`src/rtl/mips_pkg.sv`:
```
// Shared MIPS front-end definitions: instruction field positions, fetch FSM states
// and the opcode encodings the fetch/decode and ALU stages agree on.
package mips_pkg;

    localparam int unsigned InstrWidth = 32;

    // Field bit positions within a 32-bit instruction word
    localparam int unsigned OpcodeMsb  = 31;
    localparam int unsigned OpcodeLsb  = 26;
    localparam int unsigned RsMsb      = 25;
    localparam int unsigned RsLsb      = 21;
    localparam int unsigned RtMsb      = 20;
    localparam int unsigned RtLsb      = 16;
    localparam int unsigned RdMsb      = 15;
    localparam int unsigned RdLsb      = 11;
    localparam int unsigned ShamtMsb   = 10;
    localparam int unsigned ShamtLsb   = 6;
    localparam int unsigned FunctMsb   = 5;
    localparam int unsigned FunctLsb   = 0;
    localparam int unsigned ImmMsb     = 15;
    localparam int unsigned ImmLsb     = 0;
    localparam int unsigned JaddrMsb   = 25;
    localparam int unsigned JaddrLsb   = 0;

    typedef enum logic [1:0] {
        StIdle,
        StFetch,
        StIssue,
        StDrain
    } fetch_state_e;

    // Primary opcodes
    localparam logic [5:0] OpRtype = 6'h00;
    localparam logic [5:0] OpJ     = 6'h02;
    localparam logic [5:0] OpJal   = 6'h03;
    localparam logic [5:0] OpBeq   = 6'h04;
    localparam logic [5:0] OpBne   = 6'h05;
    localparam logic [5:0] OpAddi  = 6'h08;
    localparam logic [5:0] OpAddiu = 6'h09;
    localparam logic [5:0] OpSlti  = 6'h0A;
    localparam logic [5:0] OpAndi  = 6'h0C;
    localparam logic [5:0] OpOri   = 6'h0D;
    localparam logic [5:0] OpXori  = 6'h0E;
    localparam logic [5:0] OpLui   = 6'h0F;
    localparam logic [5:0] OpLw    = 6'h23;
    localparam logic [5:0] OpSw    = 6'h2B;

    // R-type function codes
    localparam logic [5:0] FnSll   = 6'h00;
    localparam logic [5:0] FnSrl   = 6'h02;
    localparam logic [5:0] FnJr    = 6'h08;
    localparam logic [5:0] FnAdd   = 6'h20;
    localparam logic [5:0] FnSub   = 6'h22;
    localparam logic [5:0] FnAnd   = 6'h24;
    localparam logic [5:0] FnOr    = 6'h25;
    localparam logic [5:0] FnSlt   = 6'h2A;

    function automatic logic is_word_aligned(input logic [1:0] lsb);
        return lsb == 2'b00;
    endfunction

endpackage

```
`src/rtl/fetch_pc_ctrl.sv`:
```
// PC/pending registers, fetch state machine and instruction-memory handshake.
// Optional misaligned-redirect trap under IFETCH_ALIGN_CHECK_EN.
module fetch_pc_ctrl
    import mips_pkg::*;
#(
    parameter int unsigned          WORD_SIZE = 32,
    parameter logic [WORD_SIZE-1:0] RESET_PC  = 32'hBFC0_0000,
    parameter int unsigned          PC_STEP   = 4
) (
    input  logic                 clk,
    input  logic                 rst_n,
    output logic                 imem_req,
    output logic [WORD_SIZE-1:0] imem_addr,
    input  logic                 imem_ack,
    input  logic                 redirect_valid,
    input  logic [WORD_SIZE-1:0] redirect_pc,
    output logic                 dec_valid,
    input  logic                 dec_ready,
`ifdef IFETCH_ALIGN_CHECK_EN
    output logic                 fetch_exc,
`endif
    output logic                 capture
);

    fetch_state_e         state_q, state_d;
    logic [WORD_SIZE-1:0] pc_q, pc_d;
    logic [WORD_SIZE-1:0] pending_q, pending_d;
    logic                 req_q, req_d;
    logic                 valid_q, valid_d;
    logic                 redir;
    logic [WORD_SIZE-1:0] redir_pc;

`ifdef IFETCH_ALIGN_CHECK_EN
    logic exc_q, exc_d;
    logic misaligned;

    assign misaligned = redirect_valid && !exc_q && !is_word_aligned(redirect_pc[1:0]);
    assign redir      = redirect_valid && !exc_q && !misaligned;
    assign redir_pc   = redirect_pc;
    assign fetch_exc  = exc_q;
`else
    logic unused_redirect_lsb;

    assign unused_redirect_lsb = ^redirect_pc[1:0];
    assign redir               = redirect_valid;
    assign redir_pc            = {redirect_pc[WORD_SIZE-1:2], 2'b00};
`endif

    always_comb begin
        state_d   = state_q;
        pc_d      = pc_q;
        pending_d = pending_q;
        capture   = 1'b0;
`ifdef IFETCH_ALIGN_CHECK_EN
        exc_d     = exc_q;
`endif
        unique case (state_q)
            StIdle: begin
                if (redir) begin
                    pc_d = redir_pc;
                end
                state_d = StFetch;
            end
            StFetch: begin
                if (redir) begin
                    if (imem_ack) begin
                        pc_d = redir_pc;
                    end else begin
                        // Outstanding request must complete before the new target is fetched
                        pending_d = redir_pc;
                        state_d   = StDrain;
                    end
                end else if (imem_ack) begin
                    capture = 1'b1;
                    pc_d    = pc_q + WORD_SIZE'(PC_STEP);
                    state_d = StIssue;
                end
            end
            StDrain: begin
                if (redir) begin
                    pending_d = redir_pc;
                end
                if (imem_ack) begin
                    pc_d    = redir ? redir_pc : pending_q;
                    state_d = StFetch;
                end
            end
            StIssue: begin
                if (redir) begin
                    pc_d    = redir_pc;
                    state_d = StFetch;
                end else if (dec_ready) begin
                    state_d = StFetch;
                end
            end
            default: state_d = StIdle;
        endcase
`ifdef IFETCH_ALIGN_CHECK_EN
        if (misaligned) begin
            exc_d = 1'b1;
        end
        if (misaligned || exc_q) begin
            state_d = StIdle;
            capture = 1'b0;
        end
`endif
        req_d   = (state_d == StFetch) || (state_d == StDrain);
        valid_d = (state_d == StIssue);
    end

    always_ff @(posedge clk or negedge rst_n) begin
        if (!rst_n) begin
            state_q   <= StIdle;
            pc_q      <= RESET_PC;
            pending_q <= RESET_PC;
            req_q     <= 1'b0;
            valid_q   <= 1'b0;
`ifdef IFETCH_ALIGN_CHECK_EN
            exc_q     <= 1'b0;
`endif
        end else begin
            state_q   <= state_d;
            pc_q      <= pc_d;
            pending_q <= pending_d;
            req_q     <= req_d;
            valid_q   <= valid_d;
`ifdef IFETCH_ALIGN_CHECK_EN
            exc_q     <= exc_d;
`endif
        end
    end

    assign imem_req  = req_q;
    assign imem_addr = pc_q;
    assign dec_valid = valid_q;

endmodule

```
`src/rtl/instr_fetch_decode.sv`:
```
// Instruction fetch/decode stage: fetches words over req/ack and presents them,
// split into R/I/J fields, over valid/ready. IFETCH_ALIGN_CHECK_EN adds fetch_exc.
module instr_fetch_decode
    import mips_pkg::*;
#(
    parameter int unsigned          WORD_SIZE = 32,
    parameter logic [WORD_SIZE-1:0] RESET_PC  = 32'hBFC0_0000,
    parameter int unsigned          PC_STEP   = 4
) (
    input  logic                  clk,
    input  logic                  rst_n,
    output logic                  imem_req,
    output logic [WORD_SIZE-1:0]  imem_addr,
    input  logic                  imem_ack,
    input  logic [InstrWidth-1:0] imem_rdata,
    input  logic                  redirect_valid,
    input  logic [WORD_SIZE-1:0]  redirect_pc,
    output logic                  dec_valid,
    input  logic                  dec_ready,
    output logic [WORD_SIZE-1:0]  dec_pc,
    output logic [5:0]            opcode,
    output logic [4:0]            rtype_rs,
    output logic [4:0]            rtype_rt,
    output logic [4:0]            rtype_rd,
    output logic [4:0]            rtype_shamt,
    output logic [5:0]            rtype_funct,
    output logic [4:0]            itype_rs,
    output logic [4:0]            itype_rt,
    output logic [15:0]           itype_immediate,
`ifdef IFETCH_ALIGN_CHECK_EN
    output logic                  fetch_exc,
`endif
    output logic [25:0]           jtype_addres
);

    logic                  capture;
    logic [InstrWidth-1:0] instr_q, instr_d;
    logic [WORD_SIZE-1:0]  dec_pc_q, dec_pc_d;

    fetch_pc_ctrl #(
        .WORD_SIZE (WORD_SIZE),
        .RESET_PC  (RESET_PC),
        .PC_STEP   (PC_STEP)
    ) u_fetch_pc_ctrl (
        .clk            (clk),
        .rst_n          (rst_n),
        .imem_req       (imem_req),
        .imem_addr      (imem_addr),
        .imem_ack       (imem_ack),
        .redirect_valid (redirect_valid),
        .redirect_pc    (redirect_pc),
        .dec_valid      (dec_valid),
        .dec_ready      (dec_ready),
`ifdef IFETCH_ALIGN_CHECK_EN
        .fetch_exc      (fetch_exc),
`endif
        .capture        (capture)
    );

    // imem_addr still holds the fetched PC in the capture cycle
    always_comb begin
        instr_d  = capture ? imem_rdata : instr_q;
        dec_pc_d = capture ? imem_addr : dec_pc_q;
    end

    always_ff @(posedge clk or negedge rst_n) begin
        if (!rst_n) begin
            instr_q  <= '0;
            dec_pc_q <= '0;
        end else begin
            instr_q  <= instr_d;
            dec_pc_q <= dec_pc_d;
        end
    end

    assign dec_pc          = dec_pc_q;
    assign opcode          = instr_q[OpcodeMsb:OpcodeLsb];
    assign rtype_rs        = instr_q[RsMsb:RsLsb];
    assign rtype_rt        = instr_q[RtMsb:RtLsb];
    assign rtype_rd        = instr_q[RdMsb:RdLsb];
    assign rtype_shamt     = instr_q[ShamtMsb:ShamtLsb];
    assign rtype_funct     = instr_q[FunctMsb:FunctLsb];
    assign itype_rs        = instr_q[RsMsb:RsLsb];
    assign itype_rt        = instr_q[RtMsb:RtLsb];
    assign itype_immediate = instr_q[ImmMsb:ImmLsb];
    assign jtype_addres    = instr_q[JaddrMsb:JaddrLsb];

endmodule

```
`config.mk`:
```
export PLATFORM = ihp-sg13g2
export DESIGN_NAME = instr_fetch_decode
export DESIGN_NICKNAME = d
export VERILOG_FILES = /design/src/rtl/mips_pkg.sv /design/src/rtl/fetch_pc_ctrl.sv /design/src/rtl/instr_fetch_decode.sv
export SDC_FILE = /design/constraint.sdc
export NUM_CORES = 1
export LEC_CHECK = 0
export ABC_AREA = 1
export CAP_MARGIN = 20
export CORE_AREA = 20 20 160 163
export CTS_CLUSTER_SIZE = 8
export DETAILED_ROUTE_END_ITERATION = 6
export DIE_AREA = 0 0 180 183
export DONT_BUFFER_PORTS = 1
export PLACE_DENSITY = 0.87
export SKIP_LAST_GASP = 1
export SLEW_MARGIN = 30
export SYNTH_ARGS = -nofsm -noshare
export SYNTH_HDL_FRONTEND = slang
export SYNTH_SLANG_ARGS = --single-unit
```
`constraint.sdc`:
```
create_clock -name clk -period 3.3 [get_ports clk]
set_input_delay 0.33 -clock clk [delete_from_list [all_inputs] [get_ports clk]]
set_output_delay 0.33 -clock clk [all_outputs]
set_load 0.005 [all_outputs]
```
==> impl_metrics.py, run 1 <==
metrics = {
    "outcome": {
        "status": "finished, violations left",
        "violations": "max-fanout violations",
    },
    "cells_and_area": {
        "fin_util_pct": 67.3,
        "fin_area_mm2": 0.0131,
        "n_fill_cell": 875,
        "diodes": 0,
        "multi_input_area_mm2": 0.00442,
        "seq_area_mm2": 0.00642,
        "nNetsFinal": 845,
        "drive_above_1_share_pct": 7.34,
        "area_growth_pct": 10.5,
    },
    "place": {
        "placed_cell_area_mm2": 0.0116,
        "port_buffers": 0,
        "post-dp-hpwl_um": 18800,
        "gp_congestion": 0.575,
    },
    "synth": {
        "synth_top_area_cell": "dfrbpq_1",
        "synth.distinct_cells": 22,
        "synth_simple_gate_area_share_pct": 21.0,
        "synthXorXnorAreaFrac_pct": 0,
        "synthMuxAreaShare_pct": 4.88,
        "synth_compound_area_share_pct": 11.2,
        "synth_most_common_cell": "nand2_1",
        "ys_ff_latch": 131,
        "syn-cell-area_mm2": 0.0119,
        "postSynthCellCount": 763,
        "synth_common_cells": "nand2_1, dfrbpq_1, buf_1",
        "syn_avg_cell_area_um2": 15.6,
        "synth_comb_area_leader": "simple AND/OR/NAND/NOR gates",
        "synth-seq-area-share_pct": 53.9,
        "ys.warnings.count": 1,
        "synth_top_area_share_pct": 53.9,
        "synth_area_leaders": "dfrbpq_1, nand2_1, buf_1",
        "syn_nets": 832,
        "ys.flop_type": "dfrbpq_1",
    },
    "critical_path": {
        "critical_path_required_ns": 3.54,
        "cp_cell_sequence": "nand3_1 -> nor3_2 -> nand4_1 -> nor3_2 -> nand4_1 -> nor3_2 -> nand4_1 -> buf_2 -> nor3_2 -> nand4_1 -> buf_2 -> nor3_2 -> nand3_1 -> nand3_1 -> a21oi_1 -> nand2b_1 -> nand2_1",
        "path_class": "reg2reg",
        "crit_top_cell": "nor3_2",
        "crit_arrival_ns": 3.18,
        "slowest_stage": "nand4_1",
        "cp_max_fo": 5,
        "cp-end-kind": "flop",
        "cp-start-kind": "flop",
        "slowest_delay_ns": 0.29,
    },
    "route": {
        "wirelength_um": 25700,
        "firstDrtPassIters": 5,
        "drc_errors": 0,
        "avgRoutedWirePerCell_um": 33.1,
        "vias": 5453,
        "drtIter0Drc": 400,
        "ant_nets": 0,
        "routed_via_density": 7.02,
    },
    "power_and_ir_drop": {
        "p_leak_nw": 499,
        "internal-power_mw": 4.42,
        "peakVddDrop_v": 0.00615,
        "p_clk_share_pct": 36.0,
        "swShare_pct": 21.8,
        "seqPwrFrac_pct": 53.5,
        "comb_power_share_pct": 10.5,
        "p_per_area_mw_per_mm2": 430,
        "switchingPower_mw": 1.24,
    },
    "clock_tree": {
        "max-clock-path-buffers": 3,
        "cts.clk_slew.worst_paths_ns": 0.03,
        "cts_made_buffers": 49,
        "cts-htree-levels": 5,
        "cts_tree": "built",
        "cts_hold_buf": 0,
        "cts_sinks": 131,
        "cts_root_buffer": "buf_8",
        "clk_latency_ns": 0.37,
    },
    "floorplan": {
        "initial_core_util_pct": 60.9,
        "coreArea_mm2": 0.0195,
        "rows": 37,
        "die_w_um": 180,
        "die_height_um": 183,
        "die-area_mm2": 0.0329,
        "ioPinCount": 219,
        "nWellTaps": 0,
    },
    "grt": {
        "grt_use_total_pct": 10.5,
        "grt_max_degree": 132,
        "gr-total-overflow": 0,
        "grt_pass1_vias": 5501,
        "grt_antenna_before_repair": 0,
        "grt_pass1_wl_um": 39600,
    },
    "timing": {
        "setup_violations": 0,
        "clock-skew-final_ns": 0.0179,
        "worst_pin_slew_ns": 0.387,
        "max-slew-margin-rel_pct": 84.6,
        "fmax_ghz": 0.340,
        "fin_crit_ns": 2.94,
        "drv_slew": 0,
        "timing.final.crit_share_pct": 89.1,
        "drv_fanout": 1,
        "finalHoldViolCount": 0,
    },
    "min_path": {
        "hp-class": "in2reg",
    },
    "run": {
        "cap_viol_max_count": 0,
    },
}
-- logic make-up (layout without fill, tap and decap cells) --
group	Yosys count	in the layout
mux	32	32
flops	131	131
compound gates	135	135
simple gates	300	300
buf+inv	165	179
-- stage by stage --
| step | setup slack, ns | power (mW) | std cells | setup TNS [ns] | hold slack [ns] |
|---|---|---|---|---|---|
| finish | 0.360 | 5.66 | 777 | 0 | 0.0553 |
| global route | -0.0165 | 5.87 | 777 | -0.0165 | 0.0410 |
| CTS | 0.255 | 5.67 | 772 | 0 | 0.0373 |
| detailed placement | 0.285 | 3.63 | 720 | 0 | 0.275 |
| global placement | 0.514 | 3.58 | 720 | 0 | 0.267 |
| floorplan | 0.943 | 3.45 | 763 | 0 | 0.257 |
-- final timing paths --
check | start | endpoint | slack, ns | depth (start not counted)
min | redirect_pc[26] | u_fetch_pc_ctrl.pending_q[26] | 0.06 | 1
min in group asynchronous | rst_n | u_fetch_pc_ctrl.pending_q[27] | 0.08 | 0
min reg2reg | u_fetch_pc_ctrl.pending_q[0] | u_fetch_pc_ctrl.pending_q[0] | 0.28 | 1
max | u_fetch_pc_ctrl.imem_addr[3] | u_fetch_pc_ctrl.imem_addr[29] | 0.36 | 17
max reg2reg | u_fetch_pc_ctrl.imem_addr[3] | u_fetch_pc_ctrl.imem_addr[29] | 0.36 | 17
max in group asynchronous | rst_n | dec_pc[23] | 3.06 | 0
-- registers in the layout, indices dropped and copies added, names as in the netlist --
register,cells
u_fetch_pc_ctrl.dec_valid,1
u_fetch_pc_ctrl.pending_q,32
u_fetch_pc_ctrl.state_q,2
dec_pc,32
u_fetch_pc_ctrl.imem_addr,32
instr_q,32
-- cells in the final DEF, fill, tap and decap left out --
cell type	netlist	routed
inv_1	73	76
buf_8	0	33
mux2_1	32	32
a22oi_1	46	46
o21ai_1	68	68
and2_1	6	6
nor3_2	5	5
nor2_1	18	18
nand2_1	169	169
a21o_1	5	5
nor4_1	1	1
and3_1	14	14
nand3_1	68	68
buf_1	91	51
inv_2	1	1
nand2b_1	2	2
a221oi_1	2	2
a21oi_1	14	14
nor3_1	1	1
buf_2	0	2
buf_16	0	16
nand3b_1	3	3
dfrbpq_1	131	131
nor2b_1	3	3
nand4_1	10	10
-- per-layer routing --
metal   track usage [%]  share of wire [%]  wire [um]  up-vias
Metal1                -                  -          -     2648
Metal5                0                  0          0        -
Metal4            0.760                5.4       1400        0
Metal2             26.4                 50      12800     2556
Metal3             16.0                 45      11500      249
-- worst max-delay path: cells and delay by family, from the launching register on --
kind,cells,cell delay (ns)
and+or+nand+nor,14,2.26
buffers and inverters,2,0.25
AOI/OAI and AO/OA,1,0.08
DFF,1,0.24
-- layout make-up --
class | instances | area share [%]
multi-input combinational | 467 | 33.6
clock buffer | 49 | 11.4
sequential | 131 | 48.8
inverter | 74 | 3.08
timing repair buffer | 53 | 2.95
clock inverter | 3 | 0.124
-- power groups by stage --
stage | clock (mW) | combinational (mW) | sequential, mW
after CTS | 2.04 | 0.592 | 3.04
after global placement | 0 | 0.539 | 3.04
final | 2.04 | 0.595 | 3.03
after floorplan | 0 | 0.536 | 2.92
after global routing | 2.12 | 0.669 | 3.08
after detailed placement | 0 | 0.579 | 3.05
-- repair_timing --
item / in CTS / in global routing
resized for setup: 0 / 0
endpoints found under the setup margin: 0 / 5
hold endpoints to repair: 0 / 0
setup buffers: 0 / 5
Power figures use the tool's default switching activity.
==> inputs of run 2 (changes only) <==
--- a/config.mk
+++ b/config.mk
@@ -7,12 +7,12 @@
 export LEC_CHECK = 0
 export ABC_AREA = 1
 export CAP_MARGIN = 20
-export CORE_AREA = 20 20 160 163
+export CORE_AREA = 20 20 167 170
 export CTS_CLUSTER_SIZE = 8
 export DETAILED_ROUTE_END_ITERATION = 6
-export DIE_AREA = 0 0 180 183
+export DIE_AREA = 0 0 187 190
 export DONT_BUFFER_PORTS = 1
-export PLACE_DENSITY = 0.87
+export PLACE_DENSITY = 0.74
 export SKIP_LAST_GASP = 1
 export SLEW_MARGIN = 30
 export SYNTH_ARGS = -nofsm -noshare
==> constraint.sdc (replaced) <==
create_clock -name clk -period 2.7 [get_ports clk]
set_input_delay 0.405 -clock clk [delete_from_list [all_inputs] [get_ports clk]]
set_output_delay 0.405 -clock clk [all_outputs]
set_load 0.005 [all_outputs]
==> run 2 against run 1 <==
Against the previous run:
- the run still ends with max-fanout violations unresolved
- sequential cell count is the same
- critical endpoint is now u_fetch_pc_ctrl.imem_addr[31]
- fmax up 12%
- setup slack lost 0.28 ns
- clock skew about the same
- first-iteration DRC count down 17%
- sequential power is 21% higher
- global-route usage is 0.99 points lower
- combinational power grew 25%
- routed wire length is 0.63% lower
==> impl_metrics.py, run 2 (synthesized netlist as in run 1, its figures left out) <==
metrics = {
    "outcome": {
        "status": "finished, violations left",
        "violations": "max-fanout violations",
    },
    "critical_path": {
        "worstReg2RegEnd": "u_fetch_pc_ctrl.imem_addr[31]",
        "worst-r2r-setup-slack_ns": 0.08,
        "cp_max_fo": 4,
        "cp_cell_sequence": "nand3_1 -> nor3_2 -> nand4_1 -> nor3_2 -> nand4_1 -> buf_2 -> nor3_2 -> nand4_1 -> buf_2 -> nor3_2 -> nand4_1 -> buf_4 -> nor3_2 -> buf_2 -> nand3_1 -> nand2_1 -> nand2_1 -> nand2_2 -> nand2_2 -> nand2_2 -> nand2_2 -> nand2_1",
        "crit_arrival_ns": 2.87,
        "critical_path_required_ns": 2.95,
        "critical_path.top_delay_family": "simple AND/OR/NAND/NOR gates",
        "critPathLaunch": "u_fetch_pc_ctrl.imem_addr[3]",
        "cp-start-kind": "flop",
        "path_class": "reg2reg",
        "slowest_stage": "nand4_1",
        "slowest_delay_ns": 0.19,
        "regToRegStartpoint": "u_fetch_pc_ctrl.imem_addr[3]",
        "cp-end-kind": "flop",
        "path_buf_inv": 4,
        "crit_top_cell": "nor3_2",
        "reg2reg_depth": 22,
    },
    "clock_tree": {
        "cts_tree": "built",
        "clk_latency_ns": 0.37,
        "cts_sinks": 131,
        "cts_hold_buf": 0,
        "cts.clk_slew.worst_paths_ns": 0.03,
        "cts_root_buffer": "buf_8",
        "cts_made_buffers": 49,
        "cts-htree-levels": 5,
        "max-clock-path-buffers": 3,
    },
    "route": {
        "firstDrtPassIters": 5,
        "vias": 5403,
        "route.metal3.wl_um": 11400,
        "routed_via_density": 6.81,
        "drtIter0Drc": 332,
        "drc_errors": 0,
        "dr_wl_metal4_um": 778,
        "ant_nets": 0,
        "highest_layer": "Metal5",
        "wl_metal2_um": 13400,
        "avgRoutedWirePerCell_um": 32.3,
        "wirelength_um": 25600,
    },
    "power_and_ir_drop": {
        "p_leak_nw": 580,
        "finalPower_mw": 6.89,
        "p_per_area_mw_per_mm2": 518,
        "peakVddDrop_v": 0.0176,
    },
    "cells_and_area": {
        "final_cell_mix": "nand2_1, dfrbpq_1, inv_1",
        "instances_no_fill": 793,
        "diodes": 0,
        "area_growth_pct": 11.8,
        "nNetsFinal": 861,
        "fin_area_mm2": 0.0133,
        "final_common_cell": "nand2_1",
        "drive_above_1_share_pct": 8.70,
    },
    "floorplan": {
        "ioPinCount": 219,
        "initial_core_util_pct": 56.6,
        "nWellTaps": 0,
        "die-area_mm2": 0.0355,
        "die_height_um": 190,
        "die_w_um": 187,
        "rows": 38,
        "coreArea_mm2": 0.0210,
    },
    "place": {
        "gp_congestion": 0.528,
        "dp_cells": 725,
        "port_buffers": 0,
        "post-place-ws_ns": -0.0967,
        "post-dp-hpwl_um": 18300,
        "placed_cell_area_mm2": 0.0116,
    },
    "grt": {
        "grt_max_degree": 132,
        "grt_pass1_vias": 5321,
        "grt_pass1_wl_um": 38300,
        "grt_antenna_before_repair": 0,
        "grt_use_total_pct": 9.46,
        "gr-total-overflow": 0,
    },
    "timing": {
        "drv_fanout": 1,
        "drv_slew": 0,
        "setup_tns_ns": 0,
        "max-slew-margin-rel_pct": 83.1,
        "setup_violations": 0,
        "fmax_ghz": 0.381,
        "finalHoldViolCount": 0,
        "rsz0062_at_grt": "true",
        "fin_crit_ns": 2.62,
        "clock-skew-final_ns": 0.0175,
        "worst_pin_slew_ns": 0.423,
        "timing.final.crit_share_pct": 97.2,
        "layout_setup_ws_ns": 0.0751,
    },
    "min_path": {
        "hold_depth": 1,
        "min-delay-start": "redirect_pc[29]",
        "hold_end": "u_fetch_pc_ctrl.pending_q[29]",
        "hp-class": "in2reg",
    },
    "run": {
        "cap_viol_max_count": 0,
    },
}
==> run 2: cell types whose count changed in the layout (fill, tap and decap cells not counted), sizes merged <==
cell	previous run	this run
buf	102	118
==> run 2: layer usage <==
layer	up-vias	GRT usage (%)
Metal5	-	0
Metal4	2	0.0124
Metal3	178	14.9
Metal2	2544	23.8
Metal1	2679	-
==> run 2: worst max-delay path by stage <==
stage | endpoint | depth (start not counted) | slack (ns)
finish | u_fetch_pc_ctrl.imem_addr[31] | 22 | 0.08
global route | u_fetch_pc_ctrl.imem_addr[31] | 22 | -0.16
CTS | u_fetch_pc_ctrl.imem_addr[29] | 17 | 0.04
detailed placement | u_fetch_pc_ctrl.imem_addr[29] | 16 | -0.1
global placement | u_fetch_pc_ctrl.imem_addr[31] | 17 | 0.03
floorplan | u_fetch_pc_ctrl.imem_addr[29] | 16 | 0.34
==> run 2: cell type report <==
cell class | count | area, um2
Clock buffer | 49 | 1500
Clock inverter | 3 | 16.3
Fill cell | 1022 | 7720
Inverter | 74 | 406
Multi-Input combinational cell | 467 | 4450
Sequential cell | 131 | 6420
Timing Repair Buffer | 69 | 513
==> run 2: stage by stage <==
stage               hold slack [ns]  util [%]
global placement              0.267      55.3
global route                  0.100      63.3
detailed placement            0.274      55.3
finish                        0.120      63.3
CTS                           0.112      62.6
floorplan                     0.257         -
==> run 2: what timing repair did <==
item	4_1_cts	5_1_grt
pin swaps	1	9
cloned	0	0
gates resized for setup	0	10
setup buffers	3	13
endpoints found under the setup margin	5	7
==> run 2: where the power goes <==
group,internal (mW),switching (mW),total [mW]
Combinational,0.305,0.436,0.741
Clock,1.76,0.711,2.47
Sequential,3.36,0.325,3.68
Total,5.42,1.47,6.89
==> inputs of run 3 (changes only) <==
==> constraint.sdc (replaced) <==
create_clock -name clk -period 2.4 [get_ports clk]
set_input_delay 0.36 -clock clk [delete_from_list [all_inputs] [get_ports clk]]
set_output_delay 0.36 -clock clk [all_outputs]
set_load 0.005 [all_outputs]
==> run 3 against run 2 <==
Against the previous run:
- the flow finishes with violations (max-fanout violations, negative setup slack)
- register-to-register slack lost 0.096 ns
- clock skew shrank 0.011 ns
- sequential cell count did not move
- first-iteration DRC count decreased by 12%
- clock power grew 13%
- largest cell class unchanged
- largest power group unchanged
==> impl_metrics.py, run 3 (synthesized netlist as in run 1, its figures left out) <==
metrics = {
    "outcome": {
        "status": "finished, violations left",
        "violations": "max-fanout violations, negative setup slack",
    },
    "cells_and_area": {
        "n_fill_cell": 1009,
        "diodes": 0,
        "fin_util_pct": 63.7,
        "final_cell_mix": "nand2_1, dfrbpq_1, buf_1",
        "area_growth_pct": 12.5,
        "nNetsFinal": 876,
        "drive_above_1_share_pct": 7.55,
        "final_common_cell": "nand2_1",
        "instances_no_fill": 808,
    },
    "timing": {
        "finalHoldViolCount": 0,
        "fmax_ghz": 0.413,
        "timing.final.crit_share_pct": 101,
        "worst_pin_slew_ns": 0.452,
        "drv_fanout": 1,
        "fin_crit_ns": 2.42,
        "drv_slew": 0,
        "layout_setup_ws_ns": -0.0210,
        "clock-skew-final_ns": 0.00639,
        "max-slew-margin-rel_pct": 82.0,
        "rsz0062_at_grt": "true",
        "setup_tns_ns": -0.0425,
        "setup_violations": 4,
    },
    "clock_tree": {
        "clk_latency_ns": 0.37,
        "cts.clk_slew.worst_paths_ns": 0.03,
        "cts_tree": "built",
        "cts_sinks": 131,
        "cts_root_buffer": "buf_8",
        "max-clock-path-buffers": 3,
        "cts-htree-levels": 5,
        "cts_made_buffers": 49,
    },
    "power_and_ir_drop": {
        "p_leak_nw": 578,
        "peakVddDrop_v": 0.00585,
        "p_per_area_mw_per_mm2": 580,
    },
    "critical_path": {
        "critical_path.top_delay_family": "simple AND/OR/NAND/NOR gates",
        "cp_cell_sequence": "nand3_1 -> nor3_2 -> nand4_1 -> nor3_2 -> buf_1 -> nand4_1 -> buf_2 -> nor3_2 -> nand4_1 -> buf_2 -> nor3_2 -> nand4_1 -> buf_2 -> nor3_2 -> nand3_1 -> nand3_1 -> a21oi_1 -> nand2b_1 -> nand2_1",
        "cp_max_fo": 5,
        "crit_arrival_ns": 2.67,
        "crit_top_cell": "nor3_2",
        "slowest_stage": "nand4_1",
        "cp-end-kind": "flop",
        "path_buf_inv": 4,
        "slowest_delay_ns": 0.20,
        "cp-start-kind": "flop",
        "critical_path_required_ns": 2.64,
        "path_class": "reg2reg",
    },
    "floorplan": {
        "coreArea_mm2": 0.0210,
        "rows": 38,
        "ioPinCount": 219,
        "die_height_um": 190,
        "die-area_mm2": 0.0355,
        "nWellTaps": 0,
        "initial_core_util_pct": 56.6,
        "die_w_um": 187,
    },
    "place": {
        "post-dp-hpwl_um": 18500,
        "port_buffers": 0,
        "dp_cells": 731,
        "gp_congestion": 0.528,
        "post-place-ws_ns": -0.0918,
    },
    "route": {
        "wirelength_um": 25800,
        "firstDrtPassIters": 4,
        "drtIter0Drc": 291,
        "vias": 5430,
        "ant_nets": 0,
        "drc_errors": 0,
        "routed_via_density": 6.72,
        "avgRoutedWirePerCell_um": 31.9,
    },
    "grt": {
        "grt_pass1_vias": 5409,
        "grt_pass1_wl_um": 39300,
        "gr-total-overflow": 0,
        "grt_antenna_before_repair": 0,
        "grt_use_total_pct": 9.68,
        "grt_max_degree": 132,
    },
    "run": {
        "cap_viol_max_count": 0,
    },
    "min_path": {
        "hp-class": "in2reg",
    },
}
[run 3: worst paths after layout]
kind	startpoint	slack (ns)	end	depth (start not counted)
max in group asynchronous	rst_n	2.21	u_fetch_pc_ctrl.imem_addr[12]	0
hold / removal	redirect_pc[24]	0.08	u_fetch_pc_ctrl.pending_q[24]	1
min in group asynchronous	rst_n	0.11	u_fetch_pc_ctrl.pending_q[26]	0
hold reg to reg	u_fetch_pc_ctrl.pending_q[0]	0.27	u_fetch_pc_ctrl.pending_q[0]	1
setup reg to reg	u_fetch_pc_ctrl.imem_addr[2]	-0.02	u_fetch_pc_ctrl.imem_addr[29]	19
setup / recovery	u_fetch_pc_ctrl.imem_addr[2]	-0.02	u_fetch_pc_ctrl.imem_addr[29]	19
[run 3: repair_timing]
action	in CTS	in global routing
setup buffers	25	7
gates resized for setup	0	3
hold buffers	0	0
setup endpoints to repair	7	13
pin swaps	6	12
[run 3: metal layers]
layer | routed length, um | up-vias | GRT usage [%]
Metal5 | 0 | - | 0
Metal4 | 815 | 0 | 0.0745
Metal3 | 11400 | 156 | 14.9
Metal2 | 13500 | 2577 | 24.7
Metal1 | - | 2697 | -
[run 3: layout make-up]
type | instances | area (um2) | area share (%)
clock inverter | 3 | 16.3 | 0.122
inverter | 74 | 405 | 3.02
timing repair buffer | 84 | 615 | 4.59
clock buffer | 49 | 1500 | 11.2
sequential | 131 | 6420 | 47.9
multi-input combinational | 467 | 4430 | 33.1
[run 3: metrics by stage]
step / hold slack [ns] / area (um2) / power (mW)
2_1_floorplan: 0.257 / 11900 / 4.75
3_3_place_gp: 0.267 / 11700 / 4.95
3_5_place_dp: 0.270 / 11700 / 5.00
4_1_cts: 0.0766 / 13400 / 7.80
5_1_grt: 0.0664 / 13400 / 8.09
6_report: 0.0832 / 13400 / 7.76
[run 3: report_power, final]
part           switching [mW]  internal, mW
Clock                   0.805          1.98
Sequential              0.362          3.78
Combinational           0.497         0.343
Total                    1.66          6.09
